This run uses the ASAP7 PDK with modified .lib files. The gates' delay, capacitance and power values were changed, so the results differ from those of the original ASAP7. The other PDK files (.lef, .gds, wire RC) are unchanged.

**config.mk**
```make
export PLATFORM = asap7
export DESIGN_NAME = sts_autocorrelator
export DESIGN_NICKNAME = d
export VERILOG_FILES = /design/src/rtl/sts_autocorrelator_pkg.sv /design/src/rtl/sts_autocorrelator_cmplx_mult_conj.sv /design/src/rtl/sts_autocorrelator.sv
export SDC_FILE = /design/constraint.sdc
export NUM_CORES = 2
export LEC_CHECK = 0
export BUFFER_PORTS_ARGS = -buffer_cell BUFx2_ASAP7_75t_R
export CELL_PAD_IN_SITES_DETAIL_PLACEMENT = 0
export CELL_PAD_IN_SITES_GLOBAL_PLACEMENT = 2
export CORE_AREA = 1 1 37.6 37.8
export CORNER = TC
export CTS_BUF_LIST = BUFx2_ASAP7_75t_R BUFx4_ASAP7_75t_R BUFx8_ASAP7_75t_R
export DETAILED_ROUTE_END_ITERATION = 8
export DIE_AREA = 0 0 38.6 38.8
export PLACE_DENSITY_LB_ADDON = 0.1
export SLEW_MARGIN = 25
export SYNTH_ARGS = -nofsm -noshare
export SYNTH_HDL_FRONTEND = slang
export SYNTH_SLANG_ARGS = --single-unit
export TC_NLDM_LIB_FILES = /design/modified/asap7sc7p5t_AO_RVT_TT_nldm_211120.lib /design/modified/asap7sc7p5t_INVBUF_RVT_TT_nldm_220122.lib /design/modified/asap7sc7p5t_OA_RVT_TT_nldm_211120.lib /design/modified/asap7sc7p5t_SIMPLE_RVT_TT_nldm_211120.lib /design/modified/asap7sc7p5t_SEQ_RVT_TT_nldm_220123.lib
```
**constraint.sdc**
```tcl
# times in ps, capacitances in fF
create_clock -name Clk -period 1290 [get_ports Clk]
set_clock_uncertainty 20 [all_clocks]
set_input_delay 258 -clock Clk [delete_from_list [all_inputs] [get_ports Clk]]
set_output_delay 258 -clock Clk [all_outputs]
set_load 1 [all_outputs]
```
**src/rtl/sts_autocorrelator_pkg.sv**
```systemverilog
// Shared widths, complex bundles and magnitude helper for the STS autocorrelator.
// Define STS_MAG_MAXMIN_EN to switch |c| to max + min/2.
package sts_autocorrelator_pkg;

  localparam int LAG_DEF = 16;
  localparam int WIN_DEF = 16;
  localparam int SMP_W   = 8;
  localparam int PROD_W  = 17;
  localparam int ACC_W   = 21;
  localparam int OUT_W   = 22;
  localparam int FRAC_W  = 14;

  typedef struct packed {
    logic signed [SMP_W-1:0] re;
    logic signed [SMP_W-1:0] im;
  } smp_t;

  typedef struct packed {
    logic signed [PROD_W-1:0] re;
    logic signed [PROD_W-1:0] im;
  } prod_t;

  typedef struct packed {
    logic signed [ACC_W-1:0] re;
    logic signed [ACC_W-1:0] im;
  } acc_t;

  function automatic logic [OUT_W-1:0] abs_ext(
    input logic signed [ACC_W-1:0] x
  );
    logic signed [OUT_W-1:0] s;
    s = OUT_W'(x);
    return s[OUT_W-1] ? OUT_W'(-s) : OUT_W'(s);
  endfunction

  function automatic logic [OUT_W-1:0] sts_mag(
    input logic signed [ACC_W-1:0] re,
    input logic signed [ACC_W-1:0] im
  );
    logic [OUT_W-1:0] ar;
    logic [OUT_W-1:0] ai;
`ifdef STS_MAG_MAXMIN_EN
    logic [OUT_W-1:0] mx;
    logic [OUT_W-1:0] mn;
`endif
    ar = abs_ext(re);
    ai = abs_ext(im);
`ifdef STS_MAG_MAXMIN_EN
    mx = (ar > ai) ? ar : ai;
    mn = (ar > ai) ? ai : ar;
    return mx + (mn >> 1);
`else
    return ar + ai;
`endif
  endfunction

endpackage

```
**src/rtl/sts_autocorrelator_cmplx_mult_conj.sv**
```systemverilog
// Combinational a * conj(b) for Q1.7 samples; Q2.14 result.
// Registered by the parent pipeline stage.
module cmplx_mult_conj
  import sts_autocorrelator_pkg::*;
(
  input  logic signed [SMP_W-1:0]  a_re,
  input  logic signed [SMP_W-1:0]  a_im,
  input  logic signed [SMP_W-1:0]  b_re,
  input  logic signed [SMP_W-1:0]  b_im,
  output logic signed [PROD_W-1:0] p_re,
  output logic signed [PROD_W-1:0] p_im
);

  logic signed [PROD_W-1:0] ar;
  logic signed [PROD_W-1:0] ai;
  logic signed [PROD_W-1:0] br;
  logic signed [PROD_W-1:0] bi;

  assign ar = PROD_W'(a_re);
  assign ai = PROD_W'(a_im);
  assign br = PROD_W'(b_re);
  assign bi = PROD_W'(b_im);

  // (-1)*(-1) + (-1)*(-1) = 2.0 is the only value needing bit 16
  assign p_re = ar * br + ai * bi;
  assign p_im = ai * br - ar * bi;

endmodule

```
**src/rtl/sts_autocorrelator.sv**
```systemverilog
// 4-stage lag autocorrelator: delay, conj multiply, moving sum, magnitude.
// STS_MAG_MAXMIN_EN selects the max + min/2 magnitude estimate.
module sts_autocorrelator
  import sts_autocorrelator_pkg::*;
#(
  parameter int LAG = LAG_DEF,
  parameter int WIN = WIN_DEF
) (
  input  logic             Clk,
  input  logic             Rst_n,
  input  logic             DataInEnable,
  input  logic [SMP_W-1:0] DataInRe,
  input  logic [SMP_W-1:0] DataInIm,
  output logic             DataOutEnable,
  output logic [OUT_W-1:0] AbsoluteData
);

  smp_t  line_q [LAG+1];
  smp_t  line_d [LAG+1];
  logic  v1_q, v1_d;

  prod_t p_q, p_d;
  logic  v2_q, v2_d;

  prod_t pdl_q [WIN];
  prod_t pdl_d [WIN];
  acc_t  acc_q, acc_d;
  logic  v3_q, v3_d;

  logic [OUT_W-1:0] mag_q, mag_d;
  logic             v4_q, v4_d;

  logic signed [PROD_W-1:0] m_re;
  logic signed [PROD_W-1:0] m_im;

  // line[0] is r(n), line[LAG] is r(n-LAG)
  always_comb begin
    v1_d = DataInEnable;
    for (int i = 0; i <= LAG; i++) begin
      line_d[i] = '0;
    end
    if (DataInEnable) begin
      line_d[0].re = $signed(DataInRe);
      line_d[0].im = $signed(DataInIm);
      for (int i = 1; i <= LAG; i++) begin
        line_d[i] = line_q[i-1];
      end
    end
  end

  cmplx_mult_conj u_mult (
    .a_re (line_q[0].re),
    .a_im (line_q[0].im),
    .b_re (line_q[LAG].re),
    .b_im (line_q[LAG].im),
    .p_re (m_re),
    .p_im (m_im)
  );

  always_comb begin
    v2_d = v1_q;
    p_d  = '0;
    if (v1_q) begin
      p_d.re = m_re;
      p_d.im = m_im;
    end
  end

  // pdl_q[WIN-1] holds p(n-WIN) while p_q holds p(n)
  always_comb begin
    v3_d  = v2_q;
    acc_d = '0;
    for (int i = 0; i < WIN; i++) begin
      pdl_d[i] = '0;
    end
    if (v2_q) begin
      pdl_d[0] = p_q;
      for (int i = 1; i < WIN; i++) begin
        pdl_d[i] = pdl_q[i-1];
      end
      acc_d.re = acc_q.re
               + ACC_W'($signed(p_q.re))
               - ACC_W'($signed(pdl_q[WIN-1].re));
      acc_d.im = acc_q.im
               + ACC_W'($signed(p_q.im))
               - ACC_W'($signed(pdl_q[WIN-1].im));
    end
  end

  always_comb begin
    v4_d  = v3_q;
    mag_d = '0;
    if (v3_q) begin
      mag_d = sts_mag(acc_q.re, acc_q.im);
    end
  end

  always_ff @(posedge Clk or negedge Rst_n) begin
    if (!Rst_n) begin
      line_q <= '{default: '0};
      v1_q   <= 1'b0;
      p_q    <= '0;
      v2_q   <= 1'b0;
      pdl_q  <= '{default: '0};
      acc_q  <= '0;
      v3_q   <= 1'b0;
      mag_q  <= '0;
      v4_q   <= 1'b0;
    end else begin
      line_q <= line_d;
      v1_q   <= v1_d;
      p_q    <= p_d;
      v2_q   <= v2_d;
      pdl_q  <= pdl_d;
      acc_q  <= acc_d;
      v3_q   <= v3_d;
      mag_q  <= mag_d;
      v4_q   <= v4_d;
    end
  end

  assign DataOutEnable = v4_q;
  assign AbsoluteData  = mag_q;

endmodule
```
**asap7_excerpts/config.mk**
```make
# Some lines of asap7/config.mk
# The design's config.mk overrides what is set with ?=.
export DONT_USE_CELLS          = *x1p*_ASAP7* *xp*_ASAP7*
export DONT_USE_CELLS          += SDF* ICG*
export IO_PLACER_H             ?= M4
export IO_PLACER_V             ?= M5
export PLACE_DENSITY ?= 0.60
export MIN_ROUTING_LAYER       ?= M2
export MIN_CLK_ROUTING_LAYER   ?= M4
export MAX_ROUTING_LAYER       ?= M7
```
**asap7_excerpts/tech.lef**
```lef
# Some lines of asap7/lef/asap7_tech_1x_201209.lef
LAYER M2
  TYPE ROUTING ;
  DIRECTION HORIZONTAL ;
  WIDTH 0.018 ;
  PITCH 0.045 0.036 ;
END M2
LAYER M3
  TYPE ROUTING ;
  DIRECTION VERTICAL ;
  PITCH 0.036 ;
  WIDTH 0.018 ;
END M3
LAYER M4
  TYPE ROUTING ;
  DIRECTION HORIZONTAL ;
  PITCH 0.048 ;
  WIDTH 0.024 ;
END M4
LAYER M5
  TYPE ROUTING ;
  DIRECTION VERTICAL ;
  PITCH 0.048 ;
  WIDTH 0.024 ;
END M5
LAYER M6
  TYPE ROUTING ;
  DIRECTION HORIZONTAL ;
  PITCH 0.064 ;
  WIDTH 0.032 ;
END M6
LAYER M7
  TYPE ROUTING ;
  DIRECTION VERTICAL ;
  PITCH 0.064 ;
  WIDTH 0.032 ;
  TYPE ROUTING ;
  DIRECTION VERTICAL ;
END M7
# Some lines of asap7/lef/asap7sc7p5t_28_R_1x_220121a.lef
SITE asap7sc7p5t
  CLASS CORE ;
  SIZE 0.054 BY 0.270 ;
END asap7sc7p5t
```
**asap7_excerpts/setRC.tcl**
```tcl
# Some lines of asap7/setRC.tcl
# kohm/um and fF/um, for estimates until the routed wires are extracted.
set_layer_rc -layer M2 -resistance 4.62311E-02 -capacitance 1.84542E-01
set_layer_rc -layer M3 -resistance 3.63251E-02 -capacitance 1.53955E-01
set_layer_rc -layer M4 -resistance 2.03083E-02 -capacitance 1.89434E-01
set_layer_rc -layer M5 -resistance 1.93005E-02 -capacitance 1.71593E-01
set_layer_rc -layer M6 -resistance 1.18619E-02 -capacitance 1.76146E-01
set_layer_rc -layer M7 -resistance 1.25311E-02 -capacitance 1.47030E-01
set_wire_rc -signal -resistance 3.23151E-02 -capacitance 1.73323E-01
set_wire_rc -clock -resistance 5.13971E-02 -capacitance 1.44549E-01
```
**asap7_excerpts/modified/cells.lib**
```liberty
/* modified .lib (not the original values) */
/* An excerpt, not the whole library; the values are the modified ones that the flow read. It holds,
   for a selection of cell families, the type with the most instances after synthesis. Some cells of
   the worst setup path after layout are included. Delay tables are given for some arcs of that
   path, cut to the rows and columns near its slews and loads. Where several tables fit an arc's
   edges, the slowest sets its delay; tables that set no delay on this path are left out. Further
   tables are examples, with their first few index points only. All files have the units and
   conditions of the first. Everything else is left out. */
/* /design/modified/asap7sc7p5t_AO_RVT_TT_nldm_211120.lib (modified) */
library (asap7sc7p5t_AO_RVT_TT_nldm_211120) {
  delay_model : table_lookup;
  capacitive_load_unit (1,ff);
  leakage_power_unit : "1pW";
  time_unit : "1ps";
  voltage_unit : "1V";
  input_threshold_pct_fall : 50;
  input_threshold_pct_rise : 50;
  nom_voltage : 0.7;
  output_threshold_pct_fall : 50;
  output_threshold_pct_rise : 50;
  slew_lower_threshold_pct_fall : 10;
  slew_lower_threshold_pct_rise : 10;
  slew_upper_threshold_pct_fall : 90;
  slew_upper_threshold_pct_rise : 90;
  lu_table_template (delay_template_7x7_x1) {
    variable_1 : input_net_transition;
    variable_2 : total_output_net_capacitance;
  }
  cell (AO21x1_ASAP7_75t_R) {
    area : 0.08748;
    leakage_power () {
      value : 111.626;
    }
    pin (Y) {
      direction : output;
      function : "(A1 * A2) + (B)";
      timing () {
        related_pin : "A2";
        timing_sense : positive_unate;
        timing_type : combinational;
        cell_rise (delay_template_7x7_x1) {
          index_1 ("10, 20, 40");
          index_2 ("1.44, 2.88");
          values ( \
            "16.8666, 21.5517", \
            "19.1144, 23.8198", \
            "22.3106, 27.1364" \
          );
        }
      }
    }
    pin (A1) {
      direction : input;
      capacitance : 0.500422;
      rise_capacitance : 0.500422;
      fall_capacitance : 0.492731;
    }
    pin (A2) {
      direction : input;
      capacitance : 0.513018;
      rise_capacitance : 0.513018;
      fall_capacitance : 0.512649;
    }
    pin (B) {
      direction : input;
      capacitance : 0.513663;
      rise_capacitance : 0.508059;
      fall_capacitance : 0.513663;
    }
  }
}
/* /design/modified/asap7sc7p5t_INVBUF_RVT_TT_nldm_220122.lib (modified) */
library (asap7sc7p5t_INVBUF_RVT_TT_nldm_211120) {
  lu_table_template (delay_template_7x7_x1) {
    variable_1 : input_net_transition;
    variable_2 : total_output_net_capacitance;
  }
  cell (BUFx2_ASAP7_75t_R) {
    area : 0.0729;
    leakage_power () {
      value : 61.3917;
    }
    pin (Y) {
      direction : output;
      function : "A";
      timing () {
        related_pin : "A";
        timing_sense : positive_unate;
        timing_type : combinational;
        cell_rise (delay_template_7x7_x1) {
          index_1 ("5, 10");
          index_2 ("1.44, 2.88");
          values ( \
            "9.25511, 11.0671", \
            "10.2266, 12.0006" \
          );
        }
      }
    }
    pin (A) {
      direction : input;
      capacitance : 0.470166;
      rise_capacitance : 0.470166;
      fall_capacitance : 0.470122;
    }
  }
  cell (INVx1_ASAP7_75t_R) {
    area : 0.04374;
    leakage_power () {
      value : 34.788;
    }
    pin (Y) {
      direction : output;
      function : "!A";
      timing () {
        related_pin : "A";
        timing_sense : negative_unate;
        timing_type : combinational;
        cell_rise (delay_template_7x7_x1) {
          index_1 ("10, 20, 40");
          index_2 ("0.72, 1.44, 2.88");
          values ( \
            "5.56759, 7.43418, 11.0803", \
            "7.41965, 9.7719, 13.5453", \
            "10.0415, 13.2471, 18.0711" \
          );
        }
      }
    }
    pin (A) {
      direction : input;
      capacitance : 0.619928;
      rise_capacitance : 0.619928;
      fall_capacitance : 0.619647;
    }
  }
}
/* /design/modified/asap7sc7p5t_OA_RVT_TT_nldm_211120.lib (modified) */
library (asap7sc7p5t_OA_RVT_TT_nldm_211120) {
  lu_table_template (delay_template_7x7_x1) {
    variable_1 : input_net_transition;
    variable_2 : total_output_net_capacitance;
  }
  cell (OA21x2_ASAP7_75t_R) {
    area : 0.10206;
    leakage_power () {
      value : 94.2457;
    }
    pin (Y) {
      direction : output;
      function : "(A1 * B) + (A2 * B)";
      timing () {
        related_pin : "A1";
        timing_sense : positive_unate;
        timing_type : combinational;
        cell_rise (delay_template_7x7_x1) {
          index_1 ("5, 10, 20");
          index_2 ("1.44, 2.88, 5.76");
          values ( \
            "11.3588, 13.3449, 16.7919", \
            "12.1779, 14.1625, 17.6053", \
            "13.9605, 15.915, 19.3639" \
          );
        }
      }
    }
    pin (A1) {
      direction : input;
      capacitance : 0.454841;
      rise_capacitance : 0.448659;
      fall_capacitance : 0.454841;
    }
    pin (A2) {
      direction : input;
      capacitance : 0.479611;
      rise_capacitance : 0.478818;
      fall_capacitance : 0.479611;
    }
    pin (B) {
      direction : input;
      capacitance : 0.469576;
      rise_capacitance : 0.469576;
      fall_capacitance : 0.463391;
    }
  }
}
/* /design/modified/asap7sc7p5t_SIMPLE_RVT_TT_nldm_211120.lib (modified) */
library (asap7sc7p5t_SIMPLE_RVT_TT_nldm_211120) {
  lu_table_template (delay_template_7x7_x1) {
    variable_1 : input_net_transition;
    variable_2 : total_output_net_capacitance;
  }
  power_lut_template (power_template_7x7_x1) {
    variable_1 : input_transition_time;
    variable_2 : total_output_net_capacitance;
  }
  cell (AND2x2_ASAP7_75t_R) {
    area : 0.08748;
    leakage_power () {
      value : 77.8887;
    }
    pin (Y) {
      direction : output;
      function : "(A * B)";
    }
    pin (A) {
      direction : input;
      capacitance : 0.555825;
      rise_capacitance : 0.555825;
      fall_capacitance : 0.540618;
    }
    pin (B) {
      direction : input;
      capacitance : 0.60527;
      rise_capacitance : 0.604929;
      fall_capacitance : 0.60527;
    }
  }
  cell (AND3x1_ASAP7_75t_R) {
    area : 0.08748;
    pin (Y) {
      direction : output;
      function : "(A * B * C)";
      timing () {
        related_pin : "C";
        timing_sense : positive_unate;
        timing_type : combinational;
        cell_fall (delay_template_7x7_x1) {
          index_1 ("5, 10, 20");
          index_2 ("0.72, 1.44, 2.88");
          values ( \
            "12.9384, 15.2343, 19.4107", \
            "14.5008, 16.7886, 20.9771", \
            "17.4183, 19.6993, 23.8977" \
          );
        }
      }
    }
    pin (A) {
      direction : input;
      capacitance : 0.678218;
      rise_capacitance : 0.677467;
      fall_capacitance : 0.678218;
    }
    pin (B) {
      direction : input;
      capacitance : 0.635967;
      rise_capacitance : 0.635967;
      fall_capacitance : 0.622266;
    }
    pin (C) {
      direction : input;
      capacitance : 0.635133;
      rise_capacitance : 0.635133;
      fall_capacitance : 0.620169;
    }
  }
  cell (FAx1_ASAP7_75t_R) {
    area : 0.20412;
    leakage_power () {
      value : 144.289;
    }
    pin (CON) {
      direction : output;
      function : "(!A * !B) + (!A * !CI) + (!B * !CI)";
      internal_power () {
        related_pin : "CI";
        when : "(!A * B)";
        rise_power (power_template_7x7_x1) {
          index_1 ("5, 10");
          index_2 ("0.72, 1.44, 2.88");
          values ( \
            "0.351801, 0.353167, 0.354461", \
            "0.349312, 0.350515, 0.352106" \
          );
        }
      }
    }
    pin (SN) {
      direction : output;
      function : "(A * B * !CI) + (A * !B * CI) + (!A * B * CI) + (!A * !B * !CI)";
      timing () {
        related_pin : "B";
        timing_sense : non_unate;
        timing_type : combinational;
        cell_fall (delay_template_7x7_x1) {
          index_1 ("10, 20");
          index_2 ("0.72, 1.44, 2.88, 5.76");
          values ( \
            "21.7702, 29.6075, 45.0234, 75.5655", \
            "23.4562, 31.4092, 46.7737, 77.4026" \
          );
        }
      }
    }
    pin (A) {
      direction : input;
      capacitance : 1.6808;
      rise_capacitance : 1.67743;
      fall_capacitance : 1.6808;
    }
    pin (B) {
      direction : input;
      capacitance : 1.83697;
      rise_capacitance : 1.83619;
      fall_capacitance : 1.83697;
    }
    pin (CI) {
      direction : input;
      capacitance : 1.3749;
      rise_capacitance : 1.37292;
      fall_capacitance : 1.3749;
    }
  }
  cell (NAND2x1_ASAP7_75t_R) {
    area : 0.08748;
    leakage_power () {
      value : 72.076;
    }
    pin (Y) {
      direction : output;
      function : "(!A) + (!B)";
      timing () {
        related_pin : "B";
        timing_sense : negative_unate;
        timing_type : combinational;
        cell_fall (delay_template_7x7_x1) {
          index_1 ("10, 20, 40, 80");
          index_2 ("0.72, 1.44, 2.88, 5.76");
          values ( \
            "5.04911, 6.37019, 8.93699, 14.0736", \
            "6.3338, 8.12746, 11.0023, 16.1111", \
            "8.00029, 10.4775, 14.3636, 20.3079", \
            "9.90828, 13.2605, 18.6126, 26.6917" \
          );
        }
      }
    }
    pin (A) {
      direction : input;
      capacitance : 1.03969;
      rise_capacitance : 1.03969;
      fall_capacitance : 1.00167;
    }
    pin (B) {
      direction : input;
      capacitance : 1.03985;
      rise_capacitance : 1.03829;
      fall_capacitance : 1.03985;
    }
  }
  cell (NOR2x1_ASAP7_75t_R) {
    area : 0.08748;
    leakage_power () {
      value : 64.009;
    }
    pin (Y) {
      direction : output;
      function : "(!A * !B)";
      timing () {
        related_pin : "B";
        timing_sense : negative_unate;
        timing_type : combinational;
        cell_rise (delay_template_7x7_x1) {
          index_1 ("20, 40");
          index_2 ("2.88, 5.76");
          values ( \
            "21.8392, 33.2257", \
            "28.1392, 39.8418" \
          );
        }
      }
      internal_power () {
        related_pin : "B";
        rise_power (power_template_7x7_x1) {
          index_1 ("5, 10, 20");
          index_2 ("0.72, 1.44, 2.88");
          values ( \
            "0.335279, 0.34185, 0.346572", \
            "0.324649, 0.33476, 0.337565", \
            "0.317351, 0.322738, 0.328724" \
          );
        }
      }
    }
    pin (A) {
      direction : input;
      capacitance : 0.831129;
      rise_capacitance : 0.799907;
      fall_capacitance : 0.831129;
    }
    pin (B) {
      direction : input;
      capacitance : 0.844259;
      rise_capacitance : 0.844259;
      fall_capacitance : 0.842209;
    }
  }
  cell (OR2x2_ASAP7_75t_R) {
    area : 0.08748;
    leakage_power () {
      value : 72.0893;
    }
    pin (Y) {
      direction : output;
      function : "(A) + (B)";
      timing () {
        related_pin : "B";
        timing_sense : positive_unate;
        timing_type : combinational;
        cell_fall (delay_template_7x7_x1) {
          index_1 ("10, 20, 40, 80");
          index_2 ("1.44, 2.88, 5.76, 11.52, 23.04");
          values ( \
            "22.4118, 25.5959, 30.8917, 40.2291, 57.9463", \
            "25.4092, 28.5939, 33.8941, 43.2366, 60.957", \
            "30.9375, 34.17, 39.4972, 48.8622, 66.5075", \
            "38.7392, 42.116, 47.6114, 57.1585, 75.0348" \
          );
        }
      }
    }
    pin (A) {
      direction : input;
      capacitance : 0.552322;
      rise_capacitance : 0.540049;
      fall_capacitance : 0.552322;
    }
    pin (B) {
      direction : input;
      capacitance : 0.567633;
      rise_capacitance : 0.567633;
      fall_capacitance : 0.566319;
    }
  }
  cell (TIEHIx1_ASAP7_75t_R) {
    area : 0.04374;
    leakage_power () {
      value : 0.499795;
    }
    pin (H) {
      direction : output;
      function : "1";
    }
  }
  cell (XNOR2x2_ASAP7_75t_R) {
    area : 0.16038;
    leakage_power () {
      value : 139.557;
    }
    pin (Y) {
      direction : output;
      function : "(A * B) + (!A * !B)";
    }
    pin (A) {
      direction : input;
      capacitance : 0.87539;
      rise_capacitance : 0.871554;
      fall_capacitance : 0.87539;
    }
    pin (B) {
      direction : input;
      capacitance : 0.846313;
      rise_capacitance : 0.846313;
      fall_capacitance : 0.752193;
    }
  }
  cell (XOR2x2_ASAP7_75t_R) {
    area : 0.16038;
    pin (Y) {
      direction : output;
      function : "(A * !B) + (!A * B)";
      timing () {
        related_pin : "A";
        timing_sense : negative_unate;
        timing_type : combinational;
        when : "B";
        cell_rise (delay_template_7x7_x1) {
          index_1 ("5, 10");
          index_2 ("1.44, 2.88");
          values ( \
            "26.0548, 29.1423", \
            "27.3765, 30.4584" \
          );
        }
      }
    }
    pin (A) {
      direction : input;
      capacitance : 0.828753;
      rise_capacitance : 0.755232;
      fall_capacitance : 0.828753;
    }
    pin (B) {
      direction : input;
      capacitance : 0.874828;
      rise_capacitance : 0.874828;
      fall_capacitance : 0.867903;
    }
  }
}
/* /design/modified/asap7sc7p5t_SEQ_RVT_TT_nldm_220123.lib (modified) */
library (asap7sc7p5t_SEQ_RVT_TT_nldm_220123) {
  lu_table_template (delay_template_7x7) {
    variable_1 : input_net_transition;
    variable_2 : total_output_net_capacitance;
  }
  power_lut_template (passive_power_template_7x1) {
    variable_1 : input_transition_time;
  }
  cell (DFFASRHQNx1_ASAP7_75t_R) {
    area : 0.37908;
    leakage_power () {
      value : 152.934;
    }
    pin (QN) {
      direction : output;
      function : "IQN";
      timing () {
        related_pin : "CLK";
        timing_sense : non_unate;
        timing_type : rising_edge;
        cell_rise (delay_template_7x7) {
          index_1 ("5, 10, 20");
          index_2 ("11.52, 23.04, 46.08");
          values ( \
            "77.5403, 112.043, 180.328", \
            "78.8377, 113.34, 181.613", \
            "81.372, 115.757, 184.259" \
          );
        }
      }
    }
    pin (CLK) {
      direction : input;
      capacitance : 0.384206;
      rise_capacitance : 0.384206;
      fall_capacitance : 0.38271;
      internal_power () {
        when : "(!D * !RESETN * !SETN * !QN)";
        rise_power (passive_power_template_7x1) {
          index_1 ("5, 10, 20");
          values ( \
            "0.309736, 0.306365, 0.300704" \
          );
        }
      }
    }
    pin (D) {
      direction : input;
      capacitance : 0.466194;
      rise_capacitance : 0.466194;
      fall_capacitance : 0.463767;
    }
    pin (RESETN) {
      direction : input;
      capacitance : 0.614026;
      rise_capacitance : 0.614026;
      fall_capacitance : 0.611979;
    }
    pin (SETN) {
      direction : input;
      capacitance : 0.895944;
      rise_capacitance : 0.894109;
      fall_capacitance : 0.895944;
    }
    ff (IQN,IQNN) {
      clear : "!SETN";
      clocked_on : "CLK";
      next_state : "!D";
      preset : "!RESETN";
    }
  }
}
```
# results with the modified .lib
### Yosys cells after proc, flatten, opt, wreduce, memory -nomap -nowiden

Cells that the tools add are included.

| cells by class | value |
|---|---|
| mux-type cells | 7 |
| multiply operators | 4 |
| add/subtract/negate cells | 9 |

Operators by type and width:

| operator | count |
|---|---|
| $mux 544 | 1 |
| $mux 272 | 1 |
| $mux 22 | 3 |
| $mul 8x8->16 | 4 |
| $neg 21->22 | 2 |
| $add 21x17->21 | 2 |
| $mux 42 | 1 |
| $sub 21x17->21 | 2 |
| $mux 34 | 1 |
| $add 22x22->22 | 1 |
| $add 17x17->17 | 1 |
| $sub 17x17->17 | 1 |

| word-level totals | value |
|---|---|
| output and inout port bits | 23 |
| register bits after elaboration | 918 |
| word-level logic and storage cells | 95 |

### Longest topological paths before layout

| depth | value |
|---|---|
| depth in word-level cells | 4 |
| depth in mapped cells | 26 |

### Modules after synthesis

Synthesis repeated with hierarchy kept, for this count alone.

| second synthesis, totals | value |
|---|---|
| cells, all modules | 4242 |
| area, all modules | 671.978 sq um |

Modules (own cells, without submodules):

| module | seq. area each (sq um) | area each (sq um) | times used | cells each |
|---|---|---|---|---|
| sts_autocorrelator | 347.995 | 527.344 | 1 | 2900 |
| cmplx_mult_conj | 0.000 | 144.634 | 1 | 1342 |

### Worst setup path after synthesis

OpenSTA, ideal clock, no wires.

| timing | value |
|---|---|
| path type | register to register |
| from | register line_q[0] (netlist bit) |
| to | register p_q[32] (netlist bit) |
| arrival | 511.6 ps |
| setup slack | 744.6 ps |
| path buffers | 3 |
| stages on the path, launching flop included | 24 |
| setup time | 13.8 ps |
| cell sequence | DFFASRHQNx1 BUFx2 BUFx2 BUFx2 OR2x2 OR3x1 INVx1 FAx1 XOR2x2 FAx1 INVx1 FAx1 INVx1 FAx1 OR3x1 AOI221x1 AO221x1 AO221x1 AO221x1 NAND2x1 MAJx2 MAJx2 XOR2x2 AND2x2 |

RTL lines:

| what | line | source |
|---|---|---|
| start, declared | sts_autocorrelator.sv:18 | `smp_t line_q [LAG+1];` |
| start signal, assigned | sts_autocorrelator.sv:110 | `line_q <= line_d;` |
| end signal, assigned | sts_autocorrelator.sv:112 | `p_q <= p_d;` |
| end, declared | sts_autocorrelator.sv:22 | `prod_t p_q, p_d;` |

### Cells and area after synthesis, for the excerpt's cell types

Instances and area:

| cell type | count | area of all instances (sq um) |
|---|---|---|
| DFFASRHQNx1 | 918 | 347.995 |
| NOR2x1 | 760 | 66.485 |
| INVx1 | 732 | 32.018 |
| AND2x2 | 412 | 36.042 |
| FAx1 | 284 | 57.970 |
| XNOR2x2 | 202 | 32.397 |
| BUFx2 | 196 | 14.288 |
| OR2x2 | 109 | 9.535 |
| XOR2x2 | 78 | 12.510 |
| AO21x1 | 65 | 5.686 |
| AND3x1 | 46 | 4.024 |
| NAND2x1 | 42 | 3.674 |
| OA21x2 | 32 | 3.266 |
| TIEHIx1 | 1 | 0.044 |
| types not in the excerpt (36) | 306 | 39.220 |
| total | 4183 | 665.154 |

### Cell delays on the worst setup path of the routed design

Loads are pin plus wire capacitance. Wire resistance can move a delay away from a plain table lookup.

| start of the path | value |
|---|---|
| path type | register to register |
| clock arrival at the launching flip-flop | 50.2 ps |

Arcs:

| cell type | timing arc | edges | wire delay to the input (ps) | input transition (ps) | fanout | output load (fF) | arc delay (ps) |
|---|---|---|---|---|---|---|---|
| DFFASRHQNx1 | CLK to QN | rise to rise | 0.0 | 7.8 | 27 | 24.20 | 112.0 |
| XNOR2x2 | B to Y | rise to fall | 10.8 | 178.8 | 3 | 2.52 | 48.2 |
| OR2x2 | B to Y | fall to fall | 0.3 | 15.3 | 8 | 8.81 | 36.1 |
| NOR2x1 | B to Y | fall to rise | 2.8 | 39.0 | 5 | 2.91 | 27.9 |
| AO21x1 | A2 to Y | rise to rise | 0.1 | 35.5 | 1 | 1.46 | 21.6 |
| FAx1 | CI to SN | rise to fall | 0.1 | 15.3 | 1 | 0.71 | 22.3 |
| INVx1 | A to Y | fall to rise | 0.1 | 18.2 | 1 | 1.43 | 9.3 |
| FAx1 | CI to SN | rise to fall | 0.1 | 11.1 | 1 | 0.90 | 23.7 |
| INVx1 | A to Y | fall to rise | 0.1 | 18.3 | 1 | 1.73 | 10.1 |
| FAx1 | A to SN | rise to fall | 0.1 | 12.7 | 1 | 0.78 | 23.5 |
| INVx1 | A to Y | fall to rise | 0.0 | 16.1 | 1 | 2.02 | 10.3 |
| FAx1 | B to SN | rise to fall | 0.2 | 14.2 | 1 | 0.92 | 24.6 |
| INVx1 | A to Y | fall to rise | 0.1 | 18.5 | 1 | 1.93 | 10.6 |
| FAx1 | B to SN | rise to fall | 0.1 | 13.9 | 4 | 4.17 | 57.1 |
| OR2x2 | B to Y | fall to fall | 0.7 | 71.8 | 2 | 1.75 | 37.8 |
| AND3x1 | C to Y | fall to fall | 0.1 | 13.2 | 1 | 1.07 | 16.5 |
| AOI21x1 | B to Y | fall to rise | 0.1 | 10.3 | 1 | 1.18 | 10.7 |
| NAND2x1 | B to Y | rise to fall | 0.1 | 21.1 | 2 | 1.85 | 9.0 |
| MAJx2 | C to Y | fall to fall | 0.2 | 11.0 | 1 | 1.19 | 16.2 |
| MAJx2 | C to Y | fall to fall | 0.1 | 7.2 | 1 | 0.96 | 15.2 |
| XOR2x2 | A to Y | fall to rise | 0.1 | 6.9 | 1 | 0.78 | 25.1 |
| AND2x2 | B to Y | rise to rise | 0.0 | 7.9 | 1 | 0.53 | 15.3 |

| end of the path | value |
|---|---|
| arrival | 649.7 ps |
| required time | 1305.4 ps |
| setup slack | 655.6 ps |

# results with the modified .lib
==> results.py <==
metrics = {
    "status": {
        "outcome": "completed",
    },
    "floorplanning": {
        "start_util_pct": 49.55,
        "num_rows": 136,
        "die_w_um": 38.60,
        "core_area_sq_um": 1342,
        "ios": 42,
        "die_h_um": 38.80,
        "dieArea_sq_um": 1498,
    },
    "layout": {
        "fin_area_sq_um": 735.6,
        "antenna-diode-count": 0,
        "drive_above_1_share_pct": 23.97,
        "fill_cells": 7183,
        "nNetsFinal": 5375,
        "final_cell_mix": "DFFASRHQNx1 (918), TIEHIx1 (918), NOR2x1 (760), INVx1 (732), AND2x2 (412)",
        "areaGrowthSynthToFinish_pct": 10.59,
    },
    "grt": {
        "grt_max_degree": 157,
        "grt_pass1_vias": 33116,
        "grt_pass1_wl_um": 17610,
        "gr-total-overflow": 0,
        "grt_use_total_pct": 8.996,
    },
    "sta": {
        "timing.slew.headroom_pct": 17.52,
        "max_freq_mhz": 1576,
        "rsz0062_at_grt": "false",
        "worst_pin_slew_ps": 263.9,
        "period_needed_ps": 634.4,
        "hold-worst-slack_ps": 17.02,
        "post-route-period-util_pct": 49.18,
        "setup_viol": 0,
        "tns_ps": 0,
        "hold_viol_final": 0,
        "drv_slew": 0,
    },
    "synthesis": {
        "ys_seq_elements": 918,
        "synth.yosys.seq_area_share_pct": 52.32,
        "ys_types": 50,
        "synth.avg_cell_area_sq_um": 0.1590,
        "postSynthCellCount": 4183,
        "ys_async_sr_fraction_pct": 100.0,
        "ys_top_cells_by_area": "DFFASRHQNx1 (52%), NOR2x1 (10%), FAx1 (8.7%)",
        "synth_area_sq_um": 665.2,
        "ys.flop_type": "DFFASRHQNx1",
        "synth_top_cell_by_area": "DFFASRHQNx1",
        "ys_warn_count": 1,
        "synth_top_area_share_pct": 52.32,
    },
    "routing": {
        "ant_nets": 0,
        "dr.pass1.iters": 4,
        "routed_wl_um": 10910,
        "viasPerCell": 6.318,
        "wl_per_cell_um": 1.984,
        "drc": 0,
        "vias": 34736,
        "drt_iter0_markers": 1128,
    },
    "clocking": {
        "cts_tree": "built",
        "htree_levels": 3,
        "clock_latency_ps": 51,
        "cts_resized": 0,
        "path_clk_slew_ps": 8,
        "ctsHoldBuffers": 0,
        "cts_buffers": 109,
        "clockBufferDepth": 3,
        "postCtsSetupRepairBufs": 0,
        "root_buffer": "BUFx8",
        "clock-sinks": 918,
    },
    "power_and_ir_drop": {
        "vdd_drop_max_mv": 1.505,
        "power_density_nw_per_um2": 2451,
        "total_leakage_power_nw": 298.3,
        "finalPower_w": 0.001803,
    },
    "placement": {
        "placedInstanceArea_sq_um": 705.2,
        "gp_routability_congestion": 0.5501,
        "port-buffer-count": 41,
        "post-dp-hpwl_um": 7435,
    },
    "critical_path": {
        "reg2reg_depth": 21,
        "crit_type": "reg2reg",
        "cp-start-kind": "register",
        "worstSetupStartpoint": "line_q[0]$_DFF_PN0_",
        "required_ps": 1305,
        "cp_data_arrival_time_ps": 650,
        "r2r_start": "line_q[0]$_DFF_PN0_",
        "cp-end-kind": "register",
        "timing.critical_path.fanout_max": 27,
    },
    "flow_run": {
        "cap_violations": 0,
    },
    "worst_hold_path": {
        "min_path_cells": 1,
        "hp-class": "reg2reg",
        "hold_start": "pdl_q[369]$_DFF_PN0_",
    },
}
-- layout make-up --
class | instances | area (sq um) | area share, %
flip-flops and latches | 918 | 348.0 | 47.31
tie cells | 918 | 40.15 | 5.459
repair buffers | 69 | 7.596 | 1.033
well taps | 341 | 9.944 | 1.352
multi-input cells | 2324 | 269.6 | 36.65
inverters | 732 | 32.02 | 4.353
clock buffers | 172 | 26.42 | 3.591
clock inverters | 24 | 1.895 | 0.2577
-- routing by layer --
layer	share of wire [%]	GRT usage (%)	wire (um)
M2	40	22.22	4328
M3	52	18.73	5724
M4	5.7	1.789	627
M5	2.1	1.545	230
M6	0	0	0
M7	0	0	0
-- logic make-up after synthesis --
| group | after synthesis | share of synthesized area, % |
|---|---|---|
| AOI/OAI and AO/OA | 212 | 3.825 |
| xor gates and xnor gates | 285 | 6.883 |
| adders and majority gates | 362 | 10.25 |
| buffers and inverters | 940 | 7.146 |
| DFF | 918 | 52.32 |
| other | 1 | 0.006576 |
| and+or+nand+nor | 1465 | 19.57 |
-- registers in the layout (all words and copies together), names as in the netlist --
| register | flops |
|---|---|
| pdl_q | 544 |
| line_q | 272 |
| acc_q | 42 |
| p_q | 34 |
| AbsoluteData | 22 |
| DataOutEnable | 1 |
| v1_q | 1 |
| v2_q | 1 |
| v3_q | 1 |
-- synth_stat cells (all sizes together) (2+ instances only) --
| cell | count |
|---|---|
| AOI21 | 19 |
| AND2 | 412 |
| OA22 | 5 |
| AO222 | 2 |
| AND3 | 48 |
| MAJ | 78 |
| OA211 | 26 |
| XOR2 | 80 |
| OAI22 | 2 |
| OA221 | 3 |
| OR2 | 111 |
| AOI211 | 4 |
| OAI21 | 9 |
| AO22 | 11 |
| OR3 | 36 |
| AND5 | 10 |
| AO21 | 66 |
| NAND3 | 3 |
| OR4 | 19 |
| AO32 | 5 |
| AO221 | 10 |
| DFFASRHQN | 918 |
| FA | 284 |
| AO31 | 7 |
| INV | 732 |
| AOI22 | 3 |
| AND4 | 23 |
| NAND2 | 42 |
| AO211 | 5 |
| XNOR2 | 205 |
| OA21 | 32 |
| BUF | 208 |
| NOR2 | 760 |
-- final timing paths --
| check | to | slack [ps] |
|---|---|---|
| setup reg to reg | p_q[32]$_DFF_PN0_ | 656 |
| max in group asynchronous | line_q[119]$_DFF_PN0_ | 878 |
| hold / removal | pdl_q[335]$_DFF_PN0_ | 17 |
| setup / recovery | p_q[32]$_DFF_PN0_ | 656 |
| min in group asynchronous | pdl_q[120]$_DFF_PN0_ | 184 |
| hold reg to reg | pdl_q[335]$_DFF_PN0_ | 17 |
-- through the flow --
stage / instances / util [%] / setup slack (ps)
detailed placement: 5296 / 52.54 / 660.5
floorplan: 5100 / - / 744.6
CTS: 5492 / 54.65 / 656.6
finish: 5498 / 54.80 / 655.6
global route: 5498 / 54.80 / 632.9
global placement: 5296 / 52.54 / 659.3
-- worst max-delay path, cell delays in order (launching register included) --
cell and delay (ps):
DFFASRHQNx1 112, XNOR2x2 48, OR2x2 36, NOR2x1 28, AO21x1 22, FAx1 22, INVx1 9, FAx1 24
INVx1 10, FAx1 23, INVx1 10, FAx1 25, INVx1 11, FAx1 57, OR2x2 38, AND3x1 17
AOI21x1 11, NAND2x1 9, MAJx2 16, MAJx2 15, XOR2x2 25, AND2x2 15
-- report_power, final --
| group | leakage (nW) | switching [W] | internal (W) | total, W |
|---|---|---|---|---|
| logic | 213 | 0.000201 | 0.000312 | 0.000514 |
| registers | 68.8 | 0.0000283 | 0.000575 | 0.000603 |
| clock network | 16.9 | 0.000261 | 0.000425 | 0.000686 |
| total | 298 | 0.000491 | 0.00131 | 0.00180 |
Power figures use the tool's default switching activity.
